`src/rtl/fetch_unit.sv`:
```
// Instruction fetch unit: PC register, RUN/WAIT/HALT fetch FSM, one-entry hold buffer
// for stalled deliveries, and a pending redirect target for redirects taken mid-miss.
module fetch_unit #(
  parameter logic [15:0] RESET_PC = 16'h0000,
  parameter logic [15:0] NOP_INST = 16'h0800
) (
  input  logic        clk,
  input  logic        rst,
  input  logic        stall_fetch,
  input  logic        redirect,
  input  logic [15:0] redirect_pc,
  input  logic        halt,
  output logic        mem_rd,
  output logic [15:0] mem_addr,
  input  logic [15:0] mem_data,
  input  logic        mem_done,
  output logic [15:0] instruction,
  output logic [15:0] incremented_pc,
  output logic        flush_fetch,
  output logic        inst_stall,
  output logic        inst_mis_align,
  output logic        halted
);

  typedef enum logic [1:0] {StRun, StWait, StHalt} state_e;

  state_e      state_q, state_d;
  logic [15:0] pc_q, pc_d;
  logic        hold_valid_q, hold_valid_d;
  logic [15:0] hold_data_q, hold_data_d;
  logic        pend_valid_q, pend_valid_d;
  logic [15:0] pend_pc_q, pend_pc_d;
  logic        halt_pend_q, halt_pend_d;

  assign mem_addr       = pc_q;
  assign incremented_pc = pc_q + 16'd2;

  always_comb begin
    state_d        = state_q;
    pc_d           = pc_q;
    hold_valid_d   = hold_valid_q;
    hold_data_d    = hold_data_q;
    pend_valid_d   = pend_valid_q;
    pend_pc_d      = pend_pc_q;
    halt_pend_d    = halt_pend_q;
    mem_rd         = 1'b0;
    instruction    = NOP_INST;
    flush_fetch    = 1'b0;
    inst_stall     = 1'b0;
    inst_mis_align = 1'b0;
    halted         = 1'b0;

    unique case (state_q)
      StRun: begin
        if (hold_valid_q) begin
          instruction = hold_data_q;
          if (redirect) begin
            flush_fetch  = 1'b1;
            pc_d         = redirect_pc;
            hold_valid_d = 1'b0;
          end else if (!stall_fetch) begin
            pc_d         = pc_q + 16'd2;
            hold_valid_d = 1'b0;
          end
        end else if (pc_q[0]) begin
          inst_mis_align = 1'b1;
          if (redirect) pc_d = redirect_pc;
        end else begin
          mem_rd     = 1'b1;
          inst_stall = !mem_done;
          if (mem_done) instruction = mem_data;
          if (redirect) begin
            flush_fetch = 1'b1;
            pc_d        = redirect_pc;
          end else if (!mem_done) begin
            state_d = StWait;
          end else if (stall_fetch) begin
            hold_valid_d = 1'b1;
            hold_data_d  = mem_data;
          end else begin
            pc_d = pc_q + 16'd2;
          end
        end
        if (halt && !redirect) state_d = StHalt;
      end

      StWait: begin
        mem_rd     = 1'b1;
        inst_stall = !mem_done;
        if (!mem_done) begin
          // Latest redirect wins and cancels any earlier deferred halt.
          if (redirect) begin
            pend_valid_d = 1'b1;
            pend_pc_d    = redirect_pc;
            halt_pend_d  = 1'b0;
          end else if (halt) begin
            halt_pend_d = 1'b1;
          end
        end else begin
          state_d      = StRun;
          pend_valid_d = 1'b0;
          halt_pend_d  = 1'b0;
          if (redirect || pend_valid_q) begin
            flush_fetch = 1'b1;
            pc_d        = redirect ? redirect_pc : pend_pc_q;
          end else if (halt || halt_pend_q) begin
            flush_fetch = 1'b1;
            state_d     = StHalt;
          end else begin
            instruction = mem_data;
            if (stall_fetch) begin
              hold_valid_d = 1'b1;
              hold_data_d  = mem_data;
            end else begin
              pc_d = pc_q + 16'd2;
            end
          end
        end
      end

      StHalt: halted = 1'b1;

      default: state_d = StRun;
    endcase

    // Outputs are quiet for the whole time reset is held, not just after the edge.
    if (rst) begin
      mem_rd         = 1'b0;
      instruction    = NOP_INST;
      flush_fetch    = 1'b0;
      inst_stall     = 1'b0;
      inst_mis_align = 1'b0;
      halted         = 1'b0;
    end
  end

  always_ff @(posedge clk or posedge rst) begin
    if (rst) begin
      state_q      <= StRun;
      pc_q         <= RESET_PC;
      hold_valid_q <= 1'b0;
      hold_data_q  <= 16'h0000;
      pend_valid_q <= 1'b0;
      pend_pc_q    <= 16'h0000;
      halt_pend_q  <= 1'b0;
    end else begin
      state_q      <= state_d;
      pc_q         <= pc_d;
      hold_valid_q <= hold_valid_d;
      hold_data_q  <= hold_data_d;
      pend_valid_q <= pend_valid_d;
      pend_pc_q    <= pend_pc_d;
      halt_pend_q  <= halt_pend_d;
    end
  end

endmodule

```
`config.mk`:
```
export PLATFORM = ihp-sg13g2
export DESIGN_NAME = fetch_unit
export DESIGN_NICKNAME = d
export VERILOG_FILES = /design/src/rtl/fetch_unit.sv
export SDC_FILE = /design/constraint.sdc
export NUM_CORES = 1
export LEC_CHECK = 0
export ABC_AREA = 1
export BUFFER_PORTS_ARGS = -buffer_cell sg13g2_buf_2
export CAP_MARGIN = 20
export CORE_MARGIN = 20
export CORE_UTILIZATION = 58
export CTS_CLUSTER_DIAMETER = 30
export DETAILED_ROUTE_END_ITERATION = 10
export GPL_TIMING_DRIVEN = 0
export MAX_ROUTING_LAYER = Metal4
export PLACE_DENSITY = 0.95
export RECOVER_POWER = 50
export SLEW_MARGIN = 20
export SYNTH_ARGS = -nofsm -noshare
export SYNTH_HDL_FRONTEND = slang
export SYNTH_SLANG_ARGS = --single-unit
```
`constraint.sdc`:
```
create_clock -name clk -period 2.7 [get_ports clk]
set_input_delay 0.27 -clock clk [delete_from_list [all_inputs] [get_ports clk]]
set_output_delay 0.27 -clock clk [all_outputs]
set_load 0.005 [all_outputs]
```
## Yosys cells after proc, flatten, opt, wreduce, memory -nomap -nowiden

Index checks and enable logic that the tools add are counted.

- $add $sub $neg: 1
- Equal/unequal tests: 18
- Multiplexer cells: 77
- Bitwise logic cells: 2
- Reductions and logical operators: 17

Operator list:

| operator | number |
|---|---|
| $mux W16 | 27 |
| $pmux W16 S2 | 3 |
| $mux W1 | 34 |
| $add A16 B2 Y16 const B | 1 |
| $mux W2 | 8 |
| $ne A2 B2 Y1 const B | 8 |
| $ne A3 B3 Y1 const B | 5 |
| $ne A4 B4 Y1 const B | 3 |
| $reduce_and A6 Y1 | 2 |
| $pmux W1 S2 | 4 |
| $reduce_and A8 Y1 | 1 |
| $pmux W2 S3 | 1 |
| $reduce_and A2 Y1 | 3 |
| $reduce_and A5 Y1 | 1 |
| $reduce_bool A2 Y1 | 2 |
| $reduce_and A3 Y1 | 1 |
| $reduce_bool A3 Y1 | 1 |
| $eq A2 B1 Y1 const B | 1 |
| $eq A2 B2 Y1 const B | 1 |
| $logic_not A1 Y1 | 2 |
| $logic_not A2 Y1 | 1 |
| $logic_or A1 B1 Y1 | 2 |
| $not A1 Y1 | 2 |
| $logic_and A1 B1 Y1 | 1 |

- Flip-flop bits (word level): 53
- Input bits: 38
- Output and inout port bits: 53
- Logic and storage cells: 123

## Depth between registers and ports, before layout

Gate-level depths: netlist of the first run.

- Word-level depth: 7
- Depth in mapped cells: 14
- Mapped depth without buffers: 14

## Worst setup path before layout of the first run

No wires, ideal clock.

- Kind: in2out
- From: input port rst
- To: output port halted
- Data arrival time: 1513 ps
- Path slack: 917 ps
- Stages on the path: 3
- Cell sequence: buf_1 inv_1 and3_1

- Cells in the longest elaborated chain, start to end: 1

Ends and longest elaborated chain:

| item | RTL line | source |
|---|---|---|
| start, declared | 8 | `input logic rst,` |
| $mux W1 | 127 | `if (rst) begin` |
| end, declared | 22 | `output logic halted` |

Every way passes these cells.

## Worst setup path in the final report of the first run

- From: register pc_q[1] (netlist: mem_addr[1])
- To: output port incremented_pc[15]

- Cells in the longest elaborated chain, start to end: 1

Ends and longest elaborated chain:

| item | RTL line | source |
|---|---|---|
| start, declared | 28 | `logic [15:0] pc_q, pc_d;` |
| start signal, assigned | 148 | `pc_q <= pc_d;` |
| $add A16 B2 Y16 | 36 | `assign incremented_pc = pc_q + 16'd2;` |
| end, declared | 18 | `output logic [15:0] incremented_pc,` |

Every way passes these cells.

==> results by group, run 1 <==
Outcome
  – Status: completed

Floorplan
  – Die Y: 136.8 um
  – IO Count: 91
  – Placeable Area: roughly 8800 sq um
  – Die X: ~140 um
  – Die Area: 18710 sq um
  – Initial cell density of the core: 0.6206
  – Cell Rows: 24
  – N_taps: 0

STA
  – Fin. max-slew vios: 0
  – Final setup TNS: 0 ns
  – Period utilisation layout: 0.8611
  – Final min period: 2.325 ns
  – RSZ-0062 raised after global routing: false
  – Final setup fails: 0
  – Clock Skews: around 0.0084 ns
  – Slew Limit Headroom: 0.8695
  – Tightest Pin Transition: 0.3271 ns
  – FMAX: approximately 430 MHz
  – Max-fanout violation count: 0
  – Final hold vios: 0

Logic synthesis
  – Yosys reg bits: 53
  – Largest family of logic cells by synthesized area: simple AND/OR/NAND/NOR gates
  – Netlist cell types: 25
  – YS warnings: 1
  – Multiplexer share of the synthesized area: 0.05679
  – Post-Syn Nets: just over 400
  – Complex-gate fraction of the synthesized area: 0.1839
  – Post-synthesis sequential area ratio: 0.4780
  – Cell count after synthesis: 367
  – Simple-gate portion of the synthesized area: 0.1911
  – Mapped Area: approximately 5400 sq um
  – Post-synthesis xor/xnor area fraction: 0.02405
  – Synthesized area per cell: between 10 and 15 sq um

Route
  – WL Metal4: around 680 um
  – DRC errors left: 0
  – Detailed-route wire length per cell: between 20 and 30 um
  – Metal2 wire length: ~7100 um
  – DR pass1 iterations: 4
  – WL final: 13370 um
  – Final ANT Viol Nets: 0
  – Drt via density: between 6 and 7
  – Metal3 WL post-DR: ~5500 um
  – Starting DRC count in detailed routing: between 150 and 200
  – Via Count: between 3000 and 4000

Placement
  – GP Congestion: slightly above 0.6
  – PortBufs: between 80 and 90
  – Final HPWL DP: approximately 11000 um

Clocking
  – Clk Latency, worst-skew pair: 0.24 ns
  – CTS tree: done
  – Worst-path clk slew: around 0.060 ns
  – Cts repair resizes: 0
  – H-tree levels: 3
  – # hold bufs at CTS: 0
  – CTS buffer count: 9
  – Setup Buffers After CTS: 0
  – CTS sink count: 53
  – Longest Clk Path Bufs: 2
  – Root Driver: buf_4

Setup path
  – Worst r2r src: state_q[0]$_DFFE_PP0P_
  – Worst EP required: 2.43 ns
  – Crit. End Element: output pin
  – Crit path launch: mem_addr[1]$_DFFE_PP0P_
  – Most frequent CP cell: nor3_2
  – Crit-path cells: nand2_1 > nor3_2 > nand4_1 > nor3_2 > nand3_1 > nor3_2 > nand3_1 > and2_1 > buf_2
  – CP Class: flop to output pin
  – Crit path largest cell delay: between 0.2 and 0.3 ns
  – Critical Path Source Type: flop
  – CP Max Fanout: 5
  – Critical path arrival: between 2 and 2.5 ns
  – CP delay by family, top: simple AND/OR/NAND/NOR gates
  – Slowest cell on crit path: nand4_1
  – WP buf/inv: 1

Global route
  – Initial antenna violation count: 0
  – Largest net degree at the start of global routing: 9
  – Global Route Usage Sum: 0.1361
  – Global-route wire length before repair: 20080 um
  – Total congestion overflow: 0
  – Vias in the first global route: about 3100

Worst hold path
  – Hold crit path type: primary input to flop
  – Hold Crit Start: mem_data[11]

Power
  – Peak supply drop: around 7.4 mV
  – Power per standard cell area: a little under 500 nW/um^2
  – Lkg Pwr: between 150 and 200 nW

Cells and area
  – Diodes inserted: 0
  – Fin nets: about 530
  – Final Util: 0.7432
  – Layout area overhead: 19.74%
  – Share of layout cells above drive strength 1: 0.1690
  – Layout fillers: 400

Run
  – Max cap viols: 0
==> routing by layer <==
metal	share of wire	global-route usage	vias to the layer above
Metal5	0	-	-
Metal4	0.051	0.003835	0
Metal3	0.41	0.1418	144
Metal2	0.53	0.2608	1467
Metal1	-	-	1536
==> registers in the layout, summed over array words and instances (netlist names) <==
signal        flops
hold_valid_q      1
pend_pc_q        16
hold_data_q      16
halt_pend_q       1
mem_addr         16
state_q           2
pend_valid_q      1
==> cells in the final DEF (no fill, tap or decap) <==
cell type / n
a21o_1: 3
a21oi_1: 10
a221oi_1: 4
a22oi_1: 28
and2_1: 2
and3_1: 2
buf_1: 60
buf_2: 69
buf_4: 9
dfrbpq_1: 53
inv_1: 44
inv_2: 1
mux2_1: 17
nand2_1: 55
nand2b_1: 2
nand3_1: 8
nand4_1: 3
nor2_1: 37
nor2_2: 1
nor2b_1: 8
nor3_1: 7
nor3_2: 3
o21ai_1: 56
xnor2_1: 6
xor2_1: 3
==> path summary, 6_finish.rpt <==
kind | to | slack [ns] | cells after the start
worst max-delay path | incremented_pc[15] | 0.38 | 9
worst min register to register | pend_pc_q[12]$_DFFE_PP0P_ | 0.30 | 2
worst max register to register | mem_addr[8]$_DFFE_PP0P_ | 0.56 | 13
worst min-delay path | hold_data_q[11]$_DFFE_PP0P_ | 0.23 | 3
min in group asynchronous | state_q[1]$_DFFE_PP0P_ | 0.45 | 3
max in group asynchronous | hold_data_q[4]$_DFFE_PP0P_ | 1.71 | 5
==> metrics by stage <==
| step | total power [mW] | cell area (sq um) | setup WS [ns] | hold slack [ns] | std cells |
|---|---|---|---|---|---|
| after floorplan | 2.451 | 5432 | 0.9168 | 0.2676 | 367 |
| after global placement | 2.865 | 6231 | 0.4592 | 0.2787 | 455 |
| after detailed placement | 2.957 | 6405 | 0.7061 | 0.2818 | 479 |
| after CTS | 3.255 | 6552 | 0.4461 | 0.2238 | 491 |
| after global routing | 3.405 | 6505 | 0.1858 | 0.2151 | 491 |
| final | 3.236 | 6505 | 0.3751 | 0.2292 | 491 |
==> worst min-delay path, stage by stage <==
cell,delay (ns)
buf_2,0.07
inv_1,0.04
o21ai_1,0.06
==> cell families (layout without fill, tap and decap cells) <==
group                     count (synthesis)  after routing
AOI/OAI and AO/OA                       101            101
xor gates and xnor gates                  9              9
buffers and inverters                    59            183
DFF                                      53             53
muxes                                    17             17
and+or+nand+nor                         128            128
==> synth_stat cells <==
cell type | n | share of area
dfrbpq_1 | 53 | 0.48
inv_2 | 2 | 0.0027
nand2b_1 | 2 | 0.0033
mux2_1 | 17 | 0.057
o21ai_1 | 56 | 0.094
buf_1 | 15 | 0.020
nor3_2 | 3 | 0.0090
and3_1 | 2 | 0.0047
inv_1 | 40 | 0.040
nor2b_1 | 8 | 0.013
a21oi_1 | 10 | 0.017
nand2_1 | 54 | 0.072
xor2_1 | 3 | 0.0080
and2_1 | 2 | 0.0033
a22oi_1 | 28 | 0.056
nor3_1 | 7 | 0.012
nand3_1 | 8 | 0.013
a21o_1 | 3 | 0.0070
nand4_1 | 3 | 0.0060
nor2_1 | 36 | 0.048
a221oi_1 | 4 | 0.011
nor2_2 | 2 | 0.0040
buf_2 | 2 | 0.0033
xnor2_1 | 6 | 0.016
nand2_2 | 1 | 0.0020
==> layout make-up <==
cell class                 instances  area [sq um]  area share
buffer                            17         127.0     0.01953
clock buffer                       9         130.6     0.02008
clock inverter                     3         16.33    0.002510
inverter                          42         230.4     0.03543
multi-input combinational        255          2469      0.3796
sequential                        53          2596      0.3992
timing repair buffer             112         934.4      0.1437
==> where the power goes <==
part | internal, mW | switching, mW
Sequential | 1.57 | 0.162
Clock | 0.127 | 0.173
Combinational | 0.502 | 0.698
Total | 2.20 | 1.03
No activity file was read; power rests on OpenSTA's default activity.
==> inputs of run 2 (changes only) <==
- ABC_AREA: 1 -> not set
==> results by group, run 2 <==
Outcome
  – Status: completed

Floorplan
  – IO Count: 91
  – Placeable Area: between 9000 and 10000 sq um
  – Die Area: 19210 sq um
  – Die Y: around 140 um
  – Initial cell density of the core: 0.6064
  – Cell Rows: 25
  – Die X: about 140 um
  – N_taps: 0

Logic synthesis
  – Largest area contributor in the netlist: dfrbpq_1
  – Cell count after synthesis: ~330
  – Post-synth top flop: dfrbpq_1
  – Netlist cell types: 32
  – YS warnings: 1
  – Top cells by count, synth: 53 x dfrbpq_1, 36 x mux2_1, 35 x nor2_1, 34 x o21ai_1
  – Post-Syn Nets: between 300 and 400
  – Synth top area cells: dfrbpq_1 46%, mux2_1 12%, o21ai_1 5.5%, nor2_1 4.5%, a22oi_1 3.7%
  – Count leader, synth: dfrbpq_1
  – Mapped Area: 5639 sq um
  – Synthesized area per cell: between 15 and 20 sq um
  – Post-synthesis sequential area ratio: 0.4605
  – Area share of the largest cell type after synthesis: 0.4605
  – Yosys reg bits: 53

Clocking
  – Clk Latency, worst-skew pair: ~0.23 ns
  – H-tree levels: 3
  – CTS sink count: 53
  – Cts repair resizes: 0
  – CTS buffer count: 9
  – # hold bufs at CTS: 0
  – Root Driver: buf_4
  – CTS tree: done
  – Longest Clk Path Bufs: 2
  – Setup Buffers After CTS: 0
  – Worst-path clk slew: ~0.050 ns

Run
  – Max cap viols: 0

Placement
  – PortBufs: between 80 and 90
  – GP Congestion: 0.6253
  – Dpl ws: around 0.81 ns
  – Final HPWL DP: around 11000 um

Route
  – Final ANT Viol Nets: 0
  – Via Count: 3156
  – Drt via density: between 6 and 7
  – DR pass1 iterations: 5
  – WL final: roughly 14000 um
  – Starting DRC count in detailed routing: between 300 and 400
  – Detailed-route wire length per cell: about 31 um
  – DRC errors left: 0

STA
  – RSZ-0062 raised after global routing: false
  – Slew Limit Headroom: 0.8473
  – Final setup fails: 0
  – Clock Skews: 0.009993 ns
  – Final hold vios: 0
  – FMAX: between 400 and 500 MHz
  – Final setup TNS: 0 ns
  – Period utilisation layout: 0.8193
  – Max-fanout violation count: 0
  – Final min period: between 2 and 2.5 ns
  – Fin. max-slew vios: 0
  – Tightest Pin Transition: 0.3829 ns
  – Final WS setup: 0.4878 ns
  – Smallest hold slack: between 0.2 and 0.25 ns

Power
  – Power per standard cell area: ~340 nW/um^2
  – Final Power: around 2.3 mW
  – Peak supply drop: between 3 and 4 mV
  – Lkg Pwr: between 150 and 200 nW

Cells and area
  – Most common cell after layout, fill and taps aside: buf_2
  – Layout area overhead: 19.02%
  – Most frequent cells in the layout: 72 x buf_2, 65 x buf_1, 53 x dfrbpq_1
  – Share of layout cells above drive strength 1: 0.1909
  – Fin nets: about 500
  – Diodes inserted: 0

Global route
  – Largest net degree at the start of global routing: 9
  – Total congestion overflow: 0
  – Initial antenna violation count: 0
  – Global-route wire length before repair: 21270 um
  – Vias in the first global route: 3046
  – Global Route Usage Sum: 0.1370

Setup path
  – CP Max Fanout: 8
  – Worst EP required: ~2.4 ns
  – Crit. End Element: output pin
  – Critical Path Source Type: flop
  – Critical path arrival: slightly below 2 ns
  – CP Class: flop to output pin
  – Reg2reg path depth: 10

Worst hold path
  – Hold path depth: 2
  – Hold crit path type: primary input to flop
==> run 2: final cells by class <==
| type | instances | area [sq um] |
|---|---|---|
| Multi-Input combinational cell | 244 | 2689 |
| Sequential cell | 53 | 2596 |
| Fill cell | 443 | 2587 |
| Timing Repair Buffer | 116 | 961.6 |
| Buffer | 27 | 268.5 |
| Clock buffer | 9 | 130.6 |
| Inverter | 9 | 48.99 |
| Clock inverter | 3 | 16.33 |
==> run 2: logic make-up after synthesis <==
kind of cell,synth area share
simple gates,0.1770
compound gates,0.1495
flops,0.4605
mux,0.1158
buf+inv,0.06114
xor+xnor,0.03604
==> run 2: metal layers <==
layer	vias up	part of all wire	wire length, um	GRT usage
Metal5	-	0	0	-
Metal4	0	0.067	949	0.002415
Metal3	181	0.42	5848	0.1426
Metal2	1480	0.52	7280	0.2640
Metal1	1495	-	-	-
==> run 2: path summary, 6_finish.rpt <==
kind | startpoint | end | slack [ns]
setup reg to reg | mem_addr[0]$_DFFE_PP0P_ | mem_addr[12]$_DFFE_PP0P_ | 0.79
hold / removal | mem_done | pend_valid_q$_DFFE_PP0P_ | 0.24
max in group asynchronous | rst | hold_data_q[13]$_DFFE_PP0P_ | 1.30
hold reg to reg | halt_pend_q$_DFFE_PP0P_ | halt_pend_q$_DFFE_PP0P_ | 0.30
min in group asynchronous | rst | state_q[1]$_DFFE_PP0P_ | 0.83
setup / recovery | state_q[1]$_DFFE_PP0P_ | instruction[8] | 0.49
==> run 2: metrics by stage <==
stage	util	instances	cell area [sq um]
finish	0.7218	461	6711
global route	0.7218	461	6711
CTS	0.7301	461	6789
detailed placement	0.7143	449	6643
global placement	0.6933	422	6447
floorplan	-	333	5639
==> run 2: report_power, final <==
group | switching, mW | internal, mW | total, mW
clock network | 0.170 | 0.127 | 0.297
logic | 0.247 | 0.243 | 0.490
registers | 0.151 | 1.32 | 1.47
total | 0.568 | 1.69 | 2.26
==> run 2: critical path, stage by stage, from the launching register on <==
cell and delay, ns:
dfrbpq_1 0.20, buf_1 0.10, buf_1 0.16, nor3_1 0.23
a22oi_1 0.12, nor2_1 0.25, buf_2 0.17, buf_1 0.19
a22oi_1 0.14, nor2_1 0.07, buf_2 0.09
==> inputs of run 3 (changes only) <==
- CORE_UTILIZATION: 58 -> 49
- PLACE_DENSITY: 0.95 -> 0.88
- clock period: 2.7 -> 1.9 ns (I/O delays scaled with it)
==> results by group, run 3 (synthesized netlist as in run 2, its figures left out) <==
Outcome
  – Status: completed

Cells and area
  – Most frequent cells in the layout: 76 x buf_2, 68 x buf_1, 53 x dfrbpq_1
  – Share of layout cells above drive strength 1: 0.2090
  – Most common cell after layout, fill and taps aside: buf_2
  – Final Util: 0.6240
  – Fin nets: roughly 510
  – Layout area overhead: 20.88%
  – Diodes inserted: 0
  – Post-route cell area: 6817 sq um

Clocking
  – CTS sink count: 53
  – CTS tree: done
  – Clk Latency, worst-skew pair: between 0.2 and 0.25 ns
  – Longest Clk Path Bufs: 2
  – CTS buffer count: 9
  – Worst-path clk slew: 0.05 ns
  – Root Driver: buf_4
  – H-tree levels: 3
  – # hold bufs at CTS: 0

Route
  – Metal3 WL post-DR: 5701 um
  – Metal2 wire length: approximately 7400 um
  – WL final: about 14000 um
  – DR pass1 iterations: 4
  – Starting DRC count in detailed routing: 276
  – Drt via density: around 6.6
  – WL Metal4: around 690 um
  – Detailed-route wire length per cell: 29.41 um
  – Via Count: roughly 3100
  – DRC errors left: 0
  – Final ANT Viol Nets: 0

STA
  – FMAX: between 500 and 600 MHz
  – Max-fanout violation count: 0
  – RSZ-0062 raised after global routing: true
  – Final setup fails: 0
  – Slew Limit Headroom: 0.9011
  – Clock Skews: between 0.008 and 0.009 ns
  – Final setup TNS: 0 ns
  – Fin. max-slew vios: 0
  – Final min period: 1.825 ns
  – Period utilisation layout: 0.9605
  – Final hold vios: 0
  – Tightest Pin Transition: about 0.25 ns

Global route
  – Global-route wire length before repair: about 21000 um
  – Total congestion overflow: 0
  – Largest net degree at the start of global routing: 9
  – Initial antenna violation count: 0
  – Vias in the first global route: between 3000 and 4000
  – Global Route Usage Sum: 0.1191

Placement
  – Final HPWL DP: ~11000 um
  – Placed inst area: 6643 sq um
  – GP Congestion: a little over 0.6
  – PortBufs: 89

Power
  – Lkg Pwr: a little under 300 nW
  – Logic pwr share: 0.216
  – Clock Power Share: 0.133
  – Power per standard cell area: approximately 470 nW/um^2
  – Peak supply drop: between 4 and 5 mV
  – Cell Int Power: 2.402 mW
  – Power share of the sequential group: 0.651
  – Sw frac: 0.2515
  – Final Power: between 3 and 4 mW
  – Switching Power: a little over 0.8 mW

Floorplan
  – IO Count: between 90 and 100
  – N_taps: 0
  – Cell Rows: 27
  – Initial cell density of the core: 0.5162
  – Die Area: roughly 22000 sq um
  – Die X: between 100 and 150 um
  – Die Y: 147.3 um
  – Placeable Area: around 11000 sq um

Setup path
  – Critical Path Source Type: flop
  – Reg2Reg Setup Slack: roughly 0.15 ns
  – Worst EP required: 1.71 ns
  – Crit. End Element: output pin
  – CP Class: flop to output pin
  – CP Max Fanout: 8
  – Critical path arrival: approximately 1.6 ns

Run
  – Max cap viols: 0

Worst hold path
  – Hold crit path type: primary input to flop
-- run 3: metrics by stage --
step	instances	hold slack [ns]	worst slack, ns
global placement	422	0.2706	-0.06656
finish	469	0.1538	0.07506
global route	469	0.1341	-0.06701
detailed placement	449	0.2803	0.04703
CTS	461	0.1410	0.01877
floorplan	333	0.2613	0.4009
-- run 3: power groups by stage --
| stage | registers (mW) | clock network (mW) | logic, mW |
|---|---|---|---|
| 2_1_floorplan | 2.05 | 0 | 0.353 |
| 3_3_place_gp | 2.09 | 0 | 0.701 |
| 3_5_place_dp | 2.10 | 0 | 0.741 |
| 4_1_cts | 2.08 | 0.428 | 0.744 |
| 5_1_grt | 2.11 | 0.463 | 0.774 |
| 6_report | 2.09 | 0.428 | 0.693 |
-- run 3: worst paths after layout --
check | startpoint | endpoint | cells after the start
max | mem_addr[1]$_DFFE_PP0P_ | incremented_pc[15] | 7
min reg2reg | halt_pend_q$_DFFE_PP0P_ | halt_pend_q$_DFFE_PP0P_ | 2
max reg2reg | mem_addr[0]$_DFFE_PP0P_ | mem_addr[2]$_DFFE_PP0P_ | 10
max in group asynchronous | rst | mem_addr[8]$_DFFE_PP0P_ | 8
min | redirect_pc[7] | pend_pc_q[7]$_DFFE_PP0P_ | 2
min in group asynchronous | rst | state_q[1]$_DFFE_PP0P_ | 5
-- run 3: routing by layer --
metal,up-vias,share of wire,GRT usage
Metal1,1508,-,-
Metal2,1441,0.54,0.2345
Metal3,145,0.41,0.1218
Metal4,0,0.050,0
Metal5,-,0,-
-- run 3: repair_timing --
action                                  4_1_cts  5_1_grt
resized for setup                             3        2
setup buffers                                 0        8
endpoints found under the setup margin        9       19
pin swaps                                     1        3
-- run 3: worst max-delay path: stages (launching register included) --
cell	delay, ns
dfrbpq_1	0.28
nand4_1	0.17
buf_4	0.12
buf_1	0.14
nor4_2	0.27
nand3_1	0.20
xnor2_1	0.14
buf_2	0.09
-- run 3: layout make-up --
type	count	area [sq um]
buffer	27	284.9
clock buffer	9	130.6
clock inverter	3	16.33
fill	558	4108
inverter	9	48.99
multi-input combinational	244	2713
sequential	53	2596
timing repair buffer	124	1027
